### src/rtl/axis_demux_4.sv
`default_nettype none
// ============================================================================
// Module   : axis_demux_4
// Purpose  : Frame-aware AXI-Stream 1:4 demultiplexer. Each frame goes whole
//            to the output chosen at its first beat, or is discarded when
//            drop is set at that beat. Outputs are fed from a 2-entry skid
//            buffer so input_tready is a flop and 1 beat/cycle is sustained.
// Ports    : clk, rst (sync, active-low)
//            enable, drop, select[1:0]     frame-start controls
//            input_t{data,valid,ready,last,user}     upstream stream
//            output_N_t{data,valid,ready,last,user}  N = 0..3 downstream
// Revision : 1.0 - initial release
// ============================================================================
module axis_demux_4 #(
    parameter int DATA_WIDTH  = 8,
    parameter int USER_ENABLE = 1,
    parameter int USER_WIDTH  = 1
) (
    input  logic                  clk,
    input  logic                  rst,

    input  logic                  enable,
    input  logic                  drop,
    input  logic [1:0]            select,

    input  logic [DATA_WIDTH-1:0] input_tdata,
    input  logic                  input_tvalid,
    output logic                  input_tready,
    input  logic                  input_tlast,
    input  logic [USER_WIDTH-1:0] input_tuser,

    output logic [DATA_WIDTH-1:0] output_0_tdata,
    output logic                  output_0_tvalid,
    input  logic                  output_0_tready,
    output logic                  output_0_tlast,
    output logic [USER_WIDTH-1:0] output_0_tuser,

    output logic [DATA_WIDTH-1:0] output_1_tdata,
    output logic                  output_1_tvalid,
    input  logic                  output_1_tready,
    output logic                  output_1_tlast,
    output logic [USER_WIDTH-1:0] output_1_tuser,

    output logic [DATA_WIDTH-1:0] output_2_tdata,
    output logic                  output_2_tvalid,
    input  logic                  output_2_tready,
    output logic                  output_2_tlast,
    output logic [USER_WIDTH-1:0] output_2_tuser,

    output logic [DATA_WIDTH-1:0] output_3_tdata,
    output logic                  output_3_tvalid,
    input  logic                  output_3_tready,
    output logic                  output_3_tlast,
    output logic [USER_WIDTH-1:0] output_3_tuser
);

    localparam logic [1:0] c_ST_IDLE   = 2'd0;
    localparam logic [1:0] c_ST_ACTIVE = 2'd1;
    localparam logic [1:0] c_ST_DROP   = 2'd2;

    logic [1:0]            r_state;
    logic [1:0]            w_state_next;
    logic [1:0]            r_sel;
    logic                  r_in_ready;
    logic                  w_in_ready_next;

    logic                  w_accept;
    logic                  w_discard;
    logic                  w_push;
    logic [1:0]            w_push_dest;

    // Output register set
    logic [DATA_WIDTH-1:0] r_out_data;
    logic                  r_out_last;
    logic [USER_WIDTH-1:0] r_out_user;
    logic [1:0]            r_out_dest;
    logic                  r_out_valid;

    // Temp (skid) register set
    logic [DATA_WIDTH-1:0] r_tmp_data;
    logic                  r_tmp_last;
    logic [USER_WIDTH-1:0] r_tmp_user;
    logic [1:0]            r_tmp_dest;
    logic                  r_tmp_valid;

    logic                  w_dest_ready;
    logic                  w_out_load;
    logic                  w_tmp_valid_next;

    assign input_tready = r_in_ready;
    assign w_accept     = input_tvalid & r_in_ready;
    assign w_push       = w_accept & ~w_discard;

    // Only the ready of the output currently holding a beat matters.
    always_comb begin
        w_dest_ready = 1'b0;
        case (r_out_dest)
            2'd0:    w_dest_ready = output_0_tready;
            2'd1:    w_dest_ready = output_1_tready;
            2'd2:    w_dest_ready = output_2_tready;
            default: w_dest_ready = output_3_tready;
        endcase
    end

    // Output register may take a new beat this edge (empty or being drained).
    assign w_out_load = ~r_out_valid | w_dest_ready;

    // Ready is only ever high while temp is empty, so a push never coincides
    // with a pending temp beat; temp therefore only fills when the output
    // register is held.
    assign w_tmp_valid_next = w_out_load ? 1'b0 : (r_tmp_valid | w_push);

    // Next-state / routing decode
    always_comb begin
        w_state_next = r_state;
        w_discard    = 1'b0;
        w_push_dest  = r_sel;
        case (r_state)
            c_ST_IDLE: begin
                // Frame start: controls are live; drop overrides select.
                w_push_dest = select;
                w_discard   = drop;
                if (w_accept && !input_tlast) begin
                    w_state_next = drop ? c_ST_DROP : c_ST_ACTIVE;
                end
            end
            c_ST_ACTIVE: begin
                if (w_accept && input_tlast) begin
                    w_state_next = c_ST_IDLE;
                end
            end
            c_ST_DROP: begin
                w_discard = 1'b1;
                if (w_accept && input_tlast) begin
                    w_state_next = c_ST_IDLE;
                end
            end
            default: begin
                w_state_next = c_ST_IDLE;
            end
        endcase
    end

    // Registered ready, computed from the state and skid occupancy that will
    // hold after this edge. In DROP nothing is pushed, so skid room is moot.
    always_comb begin
        w_in_ready_next = 1'b0;
        case (w_state_next)
            c_ST_IDLE:   w_in_ready_next = enable & ~w_tmp_valid_next;
            c_ST_ACTIVE: w_in_ready_next = ~w_tmp_valid_next;
            c_ST_DROP:   w_in_ready_next = 1'b1;
            default:     w_in_ready_next = 1'b0;
        endcase
    end

    always_ff @(posedge clk) begin
        if (!rst) begin
            r_state    <= c_ST_IDLE;
            r_sel      <= 2'd0;
            r_in_ready <= 1'b0;
        end else begin
            r_state    <= w_state_next;
            r_in_ready <= w_in_ready_next;
            if (r_state == c_ST_IDLE && w_accept && !drop) begin
                r_sel <= select;
            end
        end
    end

    always_ff @(posedge clk) begin
        if (!rst) begin
            r_out_data  <= '0;
            r_out_last  <= 1'b0;
            r_out_user  <= '0;
            r_out_dest  <= 2'd0;
            r_out_valid <= 1'b0;
            r_tmp_data  <= '0;
            r_tmp_last  <= 1'b0;
            r_tmp_user  <= '0;
            r_tmp_dest  <= 2'd0;
            r_tmp_valid <= 1'b0;
        end else begin
            r_tmp_valid <= w_tmp_valid_next;
            if (w_out_load) begin
                if (r_tmp_valid) begin
                    // Older beat in temp goes out first to keep order.
                    r_out_data  <= r_tmp_data;
                    r_out_last  <= r_tmp_last;
                    r_out_user  <= r_tmp_user;
                    r_out_dest  <= r_tmp_dest;
                    r_out_valid <= 1'b1;
                end else if (w_push) begin
                    r_out_data  <= input_tdata;
                    r_out_last  <= input_tlast;
                    r_out_user  <= input_tuser;
                    r_out_dest  <= w_push_dest;
                    r_out_valid <= 1'b1;
                end else begin
                    r_out_valid <= 1'b0;
                end
            end else if (w_push) begin
                r_tmp_data <= input_tdata;
                r_tmp_last <= input_tlast;
                r_tmp_user <= input_tuser;
                r_tmp_dest <= w_push_dest;
            end
        end
    end

    // Data/last are shared; only the destination's valid is raised.
    assign output_0_tdata  = r_out_data;
    assign output_1_tdata  = r_out_data;
    assign output_2_tdata  = r_out_data;
    assign output_3_tdata  = r_out_data;
    assign output_0_tlast  = r_out_last;
    assign output_1_tlast  = r_out_last;
    assign output_2_tlast  = r_out_last;
    assign output_3_tlast  = r_out_last;
    assign output_0_tvalid = r_out_valid & (r_out_dest == 2'd0);
    assign output_1_tvalid = r_out_valid & (r_out_dest == 2'd1);
    assign output_2_tvalid = r_out_valid & (r_out_dest == 2'd2);
    assign output_3_tvalid = r_out_valid & (r_out_dest == 2'd3);

    generate
        if (USER_ENABLE != 0) begin : g_user_on
            assign output_0_tuser = r_out_user;
            assign output_1_tuser = r_out_user;
            assign output_2_tuser = r_out_user;
            assign output_3_tuser = r_out_user;
        end else begin : g_user_off
            assign output_0_tuser = '0;
            assign output_1_tuser = '0;
            assign output_2_tuser = '0;
            assign output_3_tuser = '0;
        end
    endgenerate

endmodule
`default_nettype wire

### config.mk
export PLATFORM = ihp-sg13g2
export DESIGN_NAME = axis_demux_4
export DESIGN_NICKNAME = d
export VERILOG_FILES = /design/src/rtl/axis_demux_4.sv
export SDC_FILE = /design/constraint.sdc
export NUM_CORES = 1
export LEC_CHECK = 0
export BUFFER_PORTS_ARGS = -buffer_cell sg13g2_buf_2
export CAP_MARGIN = 10
export CORE_ASPECT_RATIO = 1.25
export CORE_MARGIN = 35
export CORE_UTILIZATION = 47
export CTS_BUF_LIST = sg13g2_buf_16
export DETAILED_ROUTE_END_ITERATION = 16
export HOLD_SLACK_MARGIN = 0.12
export PLACE_DENSITY = 0.77
export SLEW_MARGIN = 20
export SYNTH_ARGS = -nofsm -noshare
export SYNTH_HDL_FRONTEND = slang
export SYNTH_SLANG_ARGS = --single-unit
### constraint.sdc
create_clock -name clk -period 1.1 [get_ports clk]
set_input_delay 0 -clock clk [delete_from_list [all_inputs] [get_ports clk]]
set_output_delay 0 -clock clk [all_outputs]
set_load 0.01 [all_outputs]
Yosys cells after proc, flatten, opt, wreduce, memory -nomap -nowiden

Index checks and enable logic that the tools add are counted.

Memory bits (writable): 0
Word-level logic and storage cells: 65
Bits in latches: 0
Output and inout port bits: 45
ROM bits: 0
Flip-flop bits (word level): 31
Input port bits: 21
Memories kept: 0

Shift-type cells: 0
Multiply operators: 0
Reductions and logical operators: 13
Bitwise operators: 13
Add/subtract/negate cells: 0
Muxes and demuxes: 19
Eq/ne operators: 7
$lt $le $gt $ge: 0
Div/mod/pow operators: 0

Operator list:

| kind                                                             | number |
|---|---|
| 8-bit two-way mux                                                | 2 |
| 2-bit two-way mux                                                | 6 |
| 2-bit == test (second input constant)                            | 4 |
| 1-bit AND                                                        | 7 |
| 1-bit two-way mux                                                | 7 |
| 2-bit by 1-bit == test with 1-bit output (second input constant) | 3 |
| 2-bit logical NOT                                                | 3 |
| 1-bit case mux with 3 select lines                               | 2 |
| 1-bit logical AND                                                | 4 |
| 1-bit inverter                                                   | 4 |
| 2-bit case mux with 2 select lines                               | 1 |
| 2-bit AND reduction                                              | 2 |
| 1-bit logical NOT                                                | 2 |
| 1-bit bitwise OR                                                 | 2 |
| 1-bit case mux with 2 select lines                               | 1 |
| 2-bit nonzero test                                               | 1 |
| 2-bit OR reduction                                               | 1 |

Longest topological paths before layout

Gate-level depths: netlist of the first run.

Depth after elaboration: 9
Depth in mapped cells: 5
Depth with buffers taken out: 4

Worst setup path after synthesis of the first run

No wires, ideal clock.

Path type: register -> register
Start: register r_in_ready, in the netlist input_tready
End: register r_out_dest[0]
Period minus slack after synthesis: 1138 ps
Setup time: 122 ps
Data arrival time: 1016 ps
Setup slack: -38 ps
Data required time: 978 ps
Cell stages (with the launch flop): 6
Buffers on the path: 1
Path through: dfrbpq_1 > and2_2 > o21ai_1 > a221oi_1 > buf_8 > mux2_1

Cells in the longest elaborated chain, start to end: 4

RTL lines:

| item                                 | RTL line | source |
|---|---|---|
| start: declaration                   | 64       | `logic r_in_ready;` |
| start signal: assignment             | 163      | `r_in_ready <= w_in_ready_next;` |
| 1-bit AND                            | 91       | `assign w_accept = input_tvalid & r_in_ready;` |
| 1-bit AND                            | 92       | `assign w_push = w_accept & ~w_discard;` |
| 2-bit nonzero test (no source line)  | -        |  |
| 2-bit AND reduction (no source line) | -        |  |
| end signal: assignment               | 190      | `r_out_dest <= r_tmp_dest;` |
| end signal: assignment               | 196      | `r_out_dest <= w_push_dest;` |
| end: declaration                     | 76       | `logic [1:0] r_out_dest;` |

No other way between the ends.
A chain may end at the register's enable or synchronous reset.

Final worst setup path of the first run

Start: register r_out_dest[0]
End: register r_out_user, in the netlist output_0_tuser

Cells in the longest elaborated chain, start to end: 4
Elaborated cells between the ends (all ways): 6
Classes of those cells: 2 x eq/ne; 1 x mux; 1 x bitwise; 2 x reduce/logical

RTL lines:

| item                                     | RTL line | source |
|---|---|---|
| 2-bit == test (tied with other cells)    | 97       | `case (r_out_dest)` |
| 1-bit case mux with 3 select lines (*)   | 97       |  |
| 1-bit bitwise OR (*)                     | 106      | `assign w_out_load = ~r_out_valid \| w_dest_ready;` |
| 2-bit AND reduction (no source line) (*) | -        |  |
| end signal: assignment                   | 189      | `r_out_user <= r_tmp_user;` |
| end signal: assignment                   | 195      | `r_out_user <= input_tuser;` |
| end: declaration                         | 75       | `logic [USER_WIDTH-1:0] r_out_user;` |

Mark *: on every way between the ends. The rest lies on a longest branch, timed or not.

==> reports/results.tsv, run 1 <==
stage	metric	value	unit
status	run status	finished, final reports clean	
setup_path	CP required	1140	ps
power_and_ir_drop	PwrDens	732.8	nW/um2
yosys	count leader, synth	and2_1	
global_route	total global routing overflow	0	
yosys	top cells by count, synth	and2_1 (50), buf_1 (37), mux2_1 (36)	
yosys	top cell type's share of synthesized area	44.98	%
global_route	Total Routing Usage GR	4.462	%
routing	detailed-route via count	1550	
cts	total CTS buffers	9	
place	# port buffers	65	
global_route	initial antenna violation count	0	
final_layout	area grow syn2layout	42.29	%
power_and_ir_drop	worst vdd ir	6.872	mV
power_and_ir_drop	Leakage Power	0.1688	uW
yosys	Yosys warning count	1	
yosys	Synth cell types	25	
final_layout	ant diodes	0	
cts	Longest Clk Path Bufs	2	
timing	Peak Freq	911.2	MHz
floorplanning	die outline width	145.8	um
setup_path	slowest CP cell	a221oi_1	
yosys	post-synth top area cell	dfrbpq_1	
yosys	Post-Syn Instances	202	
routing	first-pass iteration count of the detailed router	4	
global_route	Metal3 GRT Util	6.574	%
timing	ratio of final minimum period to clock period	99.77	%
place	Placer Congestion	0.5542	
floorplanning	die span in y	164.8	um
timing	worst hold slack	128.2	ps
cts	CTS tree	built	
hold_path	Min-Delay Path Class	in2reg	
routing	Via-to-Cell Ratio	4.874	
place	dpl hpwl	6085	um
global_route	number of global-route vias before repair	1592	
yosys	Avg Cell Area, Syn	16.72	um2
global_route	largest net degree at the start of global routing	9	
routing	DRT Wirelength	7952	um
final_layout	share of cells above drive strength 1	27.04	%
timing	Layout Skew	3.950	ps
final_layout	Multi-input gate area	1504	um2
routing	Final ANT Viol Nets	0	
floorplanning	Core ar.	6837	um2
final_layout	Reg area	1522	um2
timing	max_slew headroom	91.21	%
setup_path	WP data arrival	1140	ps
cts	H-tree levels	3	
routing	WL/cell	25.01	um
timing	max-fanout violation count	0	
yosys	top post-synthesis cells by area	dfrbpq_1 (45%), mux2_1 (19%), and2_1 (13%)	
floorplanning	Die ar.	24020	um2
setup_path	CP peak stage delay	220	ps
yosys	Seq/Total Area, Yosys	44.98	%
timing	setup_tns	0	ps
routing	drt drc	0	
routing	Initial DRC Count	53	
floorplanning	FP Rows	24	
floorplanning	Initial Util	49.39	%
timing	Pins Over Slew Limit	0	
cts	Clock Root Buffer	buf_16	
cts	Clk Latency, worst-skew pair	160	ps
floorplanning	num tapcells	0	
timing	worst-margin pin slew	220.4	ps
global_route	Metal4 Usage GRT	0	%
setup_path	flop-to-flop setup slack	2	ps
yosys	synthesized flop and latch total	31	
yosys	synthesized cell area	3377	um2
final_layout	fillers	319	
timing	RSZ-0062 raised after global routing	yes	
setup_path	Startpoint Class	flip-flop	
power_and_ir_drop	total power	3521	uW
cts	clock slew at reported path FFs	20	ps
flow_run	Max Cap Violations	0	
setup_path	crit path capture type	flip-flop	
global_route	Metal2 Usage GRT	11.90	%
global_route	GRT Max-Usage Layer	Metal2	
setup_path	critical-path cell list	nand2b_1 -> and2_1 -> a221oi_1 -> buf_4 -> mux2_2	
setup_path	CP Max Fanout	8	
global_route	first-pass GRT wire length	11350	um
yosys	ys flop type	dfrbpq_1	
timing	Final Hold Fails	0	
timing	min Tclk post-route	1098	ps
setup_path	critical path type	reg2reg	
final_layout	# nets final	334	
cts	clk sinks	31	
timing	endpoints failing setup	0	
floorplanning	Ports	66	
-- critical path: cells and delay by family, from the launching register on --
family	cells	cell delay, ps
compound gates	1	220
mux	1	190
buf+inv	1	200
simple gates	2	180
flops	1	200
-- flip-flops by register name (all words and copies together) (netlist names), 2 cells and up --
name / count
r_tmp_data: 8
r_state: 2
output_0_tdata: 8
r_out_dest: 2
r_tmp_dest: 2
r_sel: 2
-- placed cells by master (no fill, tap or decap) --
master         count
nand4_1            2
a21oi_1            4
a221oi_1           2
a21oi_2            1
tiehi             31
and4_1             1
buf_1             25
and2_2             1
dfrbpq_1          29
nor2b_2            1
or3_1              1
o21ai_1            4
and3_1             1
nand3b_1           1
nand2b_1           3
buf_16             9
buf_2             66
dlygate4sd2_1      1
nor2_1             3
mux2_1            36
buf_4              3
and2_1            50
inv_1             13
nor2b_1            3
a22oi_1            1
dlygate4sd3_1     14
inv_2              1
nor3_1             1
nand3_1            2
nand2_1            4
mux2_2             2
dfrbpq_2           2
-- timing repair --
item                       in CTS  in global routing
gates cloned                    0                  0
pin swaps                       1                  5
hold endpoints to repair       14                  0
setup endpoints to repair      11                 25
resized for setup               2                  5
setup buffers                   1                  3
hold buffers                   15                  0
-- per-layer routing --
metal / vias up / wire, um
Metal4: 0 / 97
Metal1: 855 / -
Metal2: 673 / 4533
Metal3: 22 / 3321
Metal5: - / 0
-- power by group --
| part | internal (uW) | switching [uW] | total [uW] |
|---|---|---|---|
| clock network | 1200 | 432 | 1640 |
| logic | 162 | 133 | 295 |
| registers | 1570 | 17.8 | 1590 |
-- layout make-up --
| type | instances | area share [%] |
|---|---|---|
| clock buffers | 9 | 8.497 |
| clock inverters | 7 | 0.7931 |
| inverters | 7 | 0.8308 |
| multi-input cells | 124 | 31.31 |
| flip-flops and latches | 31 | 31.68 |
| tie cells | 31 | 4.683 |
| repair buffers | 109 | 22.21 |
-- through the flow --
step / cell area (um2) / cells / setup WS, ps / utilization, %
after floorplan: 3596 / 232 / -19.66 / -
after global placement: 4066 / 284 / 1.576 / 59.47
after detailed placement: 4066 / 284 / -32.18 / 59.47
after CTS: 4772 / 316 / 0.07205 / 69.80
after global routing: 4805 / 318 / -51.07 / 70.28
final: 4805 / 318 / 2.492 / 70.28
-- kinds of logic after synthesis --
family | synth area share [%]
flops | 44.98
mux | 20.53
compound gates | 3.599
other cells | 0.2149
buf+inv | 10.53
simple gates | 20.15
-- path summary, 6_finish.rpt --
kind,start,cells past startpoint,endpoint
worst min-delay path,input_tdata[6],3,r_tmp_data[6]
worst max register to register,r_out_dest[0],5,output_0_tuser
worst min register to register,r_tmp_dest[1],2,r_tmp_dest[1]
worst max-delay path,r_out_dest[0],5,output_0_tuser
(Power assumes the default switching activity.)
==> run 2, diff against run 1 <==
- ABC_AREA: not set -> 1
==> reports/results.tsv, run 2 <==
stage	metric	value	unit	change
status	run status	finished, final reports clean		unchanged
floorplanning	Ports	66		unchanged
cts	Clk Latency, worst-skew pair	160	ps	about the same
global_route	initial antenna violation count	0		unchanged
cts	total CTS buffers	9		unchanged
timing	worst-margin pin slew	163.5	ps	was 220.4 ps
setup_path	FF-to-FF Start	r_state[1]		was r_out_dest[0]
routing	DRT Wirelength	7902	um	was 7952 um
final_layout	most common cell after layout, fill and taps aside	buf_2		unchanged
yosys	synthesized cell area	3480	um2	was 3377 um2
power_and_ir_drop	worst vdd ir	7.736	mV	was 6.872 mV
timing	endpoints failing setup	0		unchanged
setup_path	crit path capture type	flip-flop		unchanged
final_layout	# nets final	387		was 334
yosys	post-synth top area cell	dfrbpq_1		unchanged
power_and_ir_drop	Leakage Power	0.1771	uW	was 0.1688 uW
cts	clk sinks	31		unchanged
yosys	Yosys warning count	1		unchanged
final_layout	Util after Layout	67.79	%	was 70.28%
global_route	Total Routing Usage GR	4.365	%	was 4.462%
final_layout	fillers	345		was 319
flow_run	Max Cap Violations	0		unchanged
routing	drt drc	0		unchanged
floorplanning	num tapcells	0		unchanged
timing	max-fanout violation count	0		unchanged
setup_path	CP required	1140	ps	about the same
timing	Pins Over Slew Limit	0		unchanged
timing	ratio of final minimum period to clock period	96.83	%	was 99.77%
routing	Final ANT Viol Nets	0		unchanged
global_route	total global routing overflow	0		unchanged
cts	Clock Root Buffer	buf_16		unchanged
routing	Initial DRC Count	107		was 53
yosys	Synth cell types	21		was 25
yosys	Avg Cell Area, Syn	12.84	um2	was 16.72 um2
setup_path	Startpoint Class	flip-flop		unchanged
place	dpl hpwl	6398	um	was 6085 um
setup_path	WP data arrival	1100	ps	was 1140 ps
yosys	top cells by count, synth	nor2_1 (48), nand2_1 (39), buf_1 (34)		was and2_1 (50), buf_1 (37), mux2_1 (36)
routing	routed wl Metal3	3269	um	was 3321 um
timing	RSZ-0062 raised after global routing	yes		unchanged
yosys	largest family of logic cells by synthesized area	simple AND/OR/NAND/NOR gates		was multiplexers
floorplanning	die span in y	166.2	um	was 164.8 um
place	Placer Congestion	0.5160		was 0.5542
yosys	mux share of post-synthesis cell area	0	%	was 20.53%
yosys	ys flop type	dfrbpq_1		unchanged
timing	Final Hold Fails	0		unchanged
yosys	top cell type's share of synthesized area	43.64	%	was 44.98%
setup_path	Worst setup startpoint	r_state[1]		was r_out_dest[0]
timing	min Tclk post-route	1065	ps	was 1098 ps
routing	Via-to-Cell Ratio	4.682		was 4.874
floorplanning	die outline width	147.0	um	was 145.8 um
floorplanning	Initial Util	49.95	%	was 49.39%
routing	WL/cell	21.65	um	was 25.01 um
cts	Longest Clk Path Bufs	2		unchanged
final_layout	share of cells above drive strength 1	30.96	%	was 27.04%
final_layout	area grow syn2layout	35.71	%	was 42.29%
hold_path	Min-Delay Path Class	in2reg		unchanged
routing	DR WL Metal4	65	um	was 97 um
final_layout	Reg area	1519	um2	was 1522 um2
setup_path	critical path type	reg2reg		unchanged
timing	max_slew headroom	93.48	%	was 91.21%
routing	first-pass iteration count of the detailed router	4		unchanged
timing	Peak Freq	938.8	MHz	was 911.2 MHz
final_layout	most frequent cells in the layout	buf_2 (72), nor2_1 (48), nand2_1 (38)		was buf_2 (66), and2_1 (50), mux2_1 (36)
yosys	post-synthesis xor/xnor area fraction	0	%	unchanged
floorplanning	FP Rows	24		unchanged
yosys	count leader, synth	nor2_1		was and2_1
place	# port buffers	65		unchanged
yosys	simple-gate portion of the synthesized area	35.61	%	was 20.15%
routing	WL Metal2	4567	um	was 4533 um
yosys	top post-synthesis cells by area	dfrbpq_1 (44%), nor2_1 (10%), nand2_1 (8.1%)		was dfrbpq_1 (45%), mux2_1 (19%), and2_1 (13%)
setup_path	CP Max Fanout	3		was 8
global_route	first-pass GRT wire length	11580	um	was 11350 um
global_route	largest net degree at the start of global routing	9		unchanged
hold_path	min-delay src	input_tdata[3]		was input_tdata[6]
final_layout	ant diodes	0		unchanged
yosys	Compound-Gate Fraction of Synth Area	5.265	%	was 3.599%
cts	CTS tree	built		unchanged
yosys	Seq/Total Area, Yosys	43.64	%	was 44.98%
cts	H-tree levels	3		unchanged
timing	setup_tns	0	ps	unchanged
timing	Layout Skew	3.715	ps	was 3.950 ps
floorplanning	Die ar.	24430	um2	was 24020 um2
yosys	synthesized flop and latch total	31		unchanged
final_layout	Multi-input gate area	1426	um2	was 1504 um2
routing	detailed-route via count	1709		was 1550
global_route	number of global-route vias before repair	1686		was 1592
cts	clock slew at reported path FFs	20	ps	about the same
floorplanning	Core ar.	6967	um2	was 6837 um2
power_and_ir_drop	total power	3537	uW	was 3521 uW
yosys	Post-Syn Instances	271		was 202
power_and_ir_drop	PwrDens	748.9	nW/um2	was 732.8 nW/um2
run 2: where the power goes:
part	internal, uW	switching (uW)
Sequential	1590	27.6
Clock	1190	392
Combinational	158	185
run 2: per-stage QoR:
step,instances,area [um2],hold WS (ps),setup WS [ps]
detailed placement,342,4095,192.2,76.22
global route,365,4723,133.0,-25.71
floorplan,301,3698,111.8,226.1
finish,365,4723,134.5,34.86
CTS,364,4705,125.9,23.62
global placement,342,4095,185.4,119.1
run 2: critical path, stage by stage (launching register included):
cell           delay (ps)
dfrbpq_1              190
nor2_2                 70
nand2_2                60
inv_2                  40
nand2_1                50
a22oi_1                90
nand2_2                60
inv_1                  30
dlygate4sd3_1         350
run 2: cell families after synthesis:
group / count (synthesis)
AOI/OAI and AO/OA: 20
buffers and inverters: 70
DFF: 31
other: 1
and+or+nand+nor: 149
run 2: worst paths after layout:
check,endpoint,slack (ps),cells after the start
hold / removal,r_tmp_data[3],130,5
setup / recovery,r_state[1],30,8
hold reg to reg,r_tmp_data[6],310,2
setup reg to reg,r_state[1],30,8
run 2: layer usage:
metal / track usage (%) / share of wire [%] / up-vias
Metal1: - / - / 989
Metal2: 11.47 / 58 / 708
Metal3: 6.478 / 41 / 12
Metal4: 0 / 0.82 / 0
Metal5: 0 / 0 / -
run 2: cell type report:
type	instances	area share, %
clock buffer	9	8.644
clock inverter	1	0.1153
inverter	28	3.458
multi-input combinational	169	30.20
sequential	31	32.16
tie	31	4.764
timing repair buffer	96	20.67
run 2: what timing repair did:
item                                    in CTS  in global routing
gates resized for setup                      0                  5
hold buffers                                12                  0
endpoints found under the setup margin       0                 14
hold endpoints to repair                    13                  0
setup buffers                                0                  1
==> run 3, diff against run 2 <==
- CELL_PAD_IN_SITES_DETAIL_PLACEMENT: not set -> 2
- CELL_PAD_IN_SITES_GLOBAL_PLACEMENT: not set -> 2
- CORE_UTILIZATION: 47 -> 28
- PLACE_DENSITY: 0.77 -> not set
- PLACE_DENSITY_LB_ADDON: not set -> 0.1
==> reports/results.tsv, run 3 (synthesis gave the netlist of run 2 again) <==
stage	metric	value	unit	change
power_and_ir_drop	PwrDens	753.5	nW/um2	was 748.9 nW/um2
power_and_ir_drop	Leakage Power	0.4685	uW	was 0.1771 uW
final_layout	share of cells above drive strength 1	30.35	%	was 30.96%
routing	routed wl Metal3	4302	um	was 3269 um
routing	WL Metal2	4855	um	was 4567 um
setup_path	WP data arrival	1030	ps	was 1100 ps
floorplanning	Initial Util	28.96	%	was 49.95%
timing	Final Hold Fails	0		unchanged
routing	Final ANT Viol Nets	0		unchanged
global_route	largest net degree at the start of global routing	9		unchanged
setup_path	crit path capture type	flip-flop		unchanged
cts	clk sinks	31		unchanged
cts	Clk Latency, worst-skew pair	160	ps	about the same
cts	H-tree levels	3		unchanged
cts	total CTS buffers	9		unchanged
floorplanning	num tapcells	0		unchanged
timing	max_slew headroom	93.34	%	was 93.48%
timing	min Tclk post-route	993.2	ps	was 1065 ps
floorplanning	die outline width	169.7	um	was 147.0 um
power_and_ir_drop	Logic pwr share	9.8	%	was 9.7%
floorplanning	Core ar.	12020	um2	was 6967 um2
cts	Clock Root Buffer	buf_16		unchanged
final_layout	most frequent cells in the layout	buf_2 (67), nor2_1 (48), nand2_1 (39)		was buf_2 (72), nor2_1 (48), nand2_1 (38)
routing	first-pass iteration count of the detailed router	3		was 4
final_layout	# nets final	391		was 387
power_and_ir_drop	Flop pwr share	45.2	%	was 45.7%
power_and_ir_drop	total power	3579	uW	was 3537 uW
final_layout	area grow syn2layout	36.50	%	was 35.71%
place	dpl hpwl	7558	um	was 6398 um
floorplanning	Ports	66		unchanged
timing	Layout Skew	3.526	ps	was 3.715 ps
flow_run	Max Cap Violations	0		unchanged
floorplanning	Die ar.	33030	um2	was 24430 um2
global_route	Total Routing Usage GR	3.810	%	was 4.365%
timing	max-fanout violation count	0		unchanged
cts	clock slew at reported path FFs	20	ps	about the same
place	# port buffers	65		unchanged
global_route	first-pass GRT wire length	13690	um	was 11580 um
global_route	total global routing overflow	0		unchanged
global_route	initial antenna violation count	0		unchanged
power_and_ir_drop	Pint	2934	uW	was 2932 uW
power_and_ir_drop	Clk pwr share	45.0	%	was 44.6%
routing	DR WL Metal4	16	um	was 65 um
final_layout	fillers	861		was 345
setup_path	Startpoint Class	flip-flop		unchanged
power_and_ir_drop	switching part of the total	18.02	%	was 17.09%
setup_path	CP peak stage delay	210	ps	was 350 ps
timing	Pins Over Slew Limit	0		unchanged
timing	endpoints failing setup	0		unchanged
floorplanning	FP Rows	32		was 24
final_layout	ant diodes	0		unchanged
status	run status	finished, final reports clean		unchanged
cts	CTS tree	built		unchanged
timing	Peak Freq	1007	MHz	was 938.8 MHz
hold_path	Min-Delay Path Class	in2reg		unchanged
setup_path	family with the most delay on the worst path	simple AND/OR/NAND/NOR gates		was buffers and inverters
routing	WL/cell	24.86	um	was 21.65 um
routing	drt drc	0		unchanged
setup_path	critical-path cell list	inv_4 -> nand3_1 -> nand3_1 -> nor2_2 -> nor2_2 -> buf_1 -> nand2_1 -> nor2b_1		was nor2_2 -> nand2_2 -> inv_2 -> nand2_1 -> a22oi_1 -> nand2_2 -> inv_1 -> dlygate4sd3_1
cts	Longest Clk Path Bufs	2		unchanged
routing	Via-to-Cell Ratio	4.770		was 4.682
timing	RSZ-0062 raised after global routing	no		was yes
routing	DRT Wirelength	9174	um	was 7902 um
routing	Initial DRC Count	34		was 107
power_and_ir_drop	worst vdd ir	11.73	mV	was 7.736 mV
setup_path	slowest CP cell	dfrbpq_2		was dlygate4sd3_1
timing	worst-margin pin slew	167.0	ps	was 163.5 ps
setup_path	Bufs and invs on worst path	2		was 3
timing	setup_tns	0	ps	unchanged
setup_path	CP required	1140	ps	about the same
floorplanning	die span in y	194.6	um	was 166.2 um
timing	ratio of final minimum period to clock period	90.29	%	was 96.83%
routing	detailed-route via count	1760		was 1709
final_layout	most common cell after layout, fill and taps aside	buf_2		unchanged
setup_path	critical path type	reg2reg		unchanged
power_and_ir_drop	sw power	645.0	uW	was 604.4 uW
global_route	number of global-route vias before repair	1985		was 1686
setup_path	CP Max Fanout	5		was 3
place	Placer Congestion	0.5034		was 0.5160
run 3: cell types whose count changed in the layout (fill, tap and decap cells not counted), moves of 2 or more:
cell	delta
dfrbpq_2	+2
buf_8	+2
dlygate4sd3_1	-4
buf_1	+10
dfrbpq_1	-2
buf_2	-5
run 3: through the flow:
stage                     hold slack (ps)  setup slack, ps  utilization, %  area (um2)  cells
after floorplan                     111.8            226.1               -        3698    301
after global placement              193.1            40.03           34.27        4119    344
after detailed placement            198.5            21.17           34.27        4119    344
after CTS                           120.2            6.392           38.80        4663    362
after global routing                151.8           0.1865           39.52        4750    369
final                               127.1            106.8           39.52        4750    369
run 3: layout make-up:
class	count	area, um2	area share [%]
sequential	31	1522	32.05
multi-input combinational	169	1422	29.95
timing repair buffer	100	999.7	21.05
clock buffer	9	408.2	8.594
tie	31	225.0	4.736
inverter	28	166.9	3.514
clock inverter	1	5.443	0.1146
run 3: path summary, 6_finish.rpt:
path                   from            end  slack, ps  depth (start not counted)
max           r_out_dest[0]  r_out_dest[1]        110                          8
min          input_tdata[6]  r_tmp_data[6]        130                          5
max reg2reg   r_out_dest[0]  r_out_dest[1]        110                          8
min reg2reg   r_tmp_data[4]  r_tmp_data[4]        310                          2
run 3: metal layers:
layer | share of wire, % | global-route usage [%]
Metal2 | 53 | 9.098
Metal3 | 47 | 6.377
Metal4 | 0.17 | 0
Metal5 | 0 | 0
run 3: repair_timing:
action	4_1_cts	5_1_grt
endpoints found under the setup margin	0	20
gates resized for setup	0	9
hold buffers	8	0
setup buffers	0	7
hold endpoints to repair	9	0
run 3: power by group through the flow:
stage | registers (uW) | clock network (uW) | logic (uW)
6_report | 1620 | 1610 | 351
5_1_grt | 1620 | 1700 | 399
4_1_cts | 1620 | 1650 | 352
3_5_place_dp | 1630 | 0 | 334
3_3_place_gp | 1620 | 0 | 329
2_1_floorplan | 1620 | 0 | 200
run 3: worst reg2reg max path, stage by stage, from the launching register on:
cell,delay [ps]
dfrbpq_2,210
inv_4,40
nand3_1,50
nand3_1,100
nor2_2,150
nor2_2,110
buf_1,90
nand2_1,30
nor2b_1,90
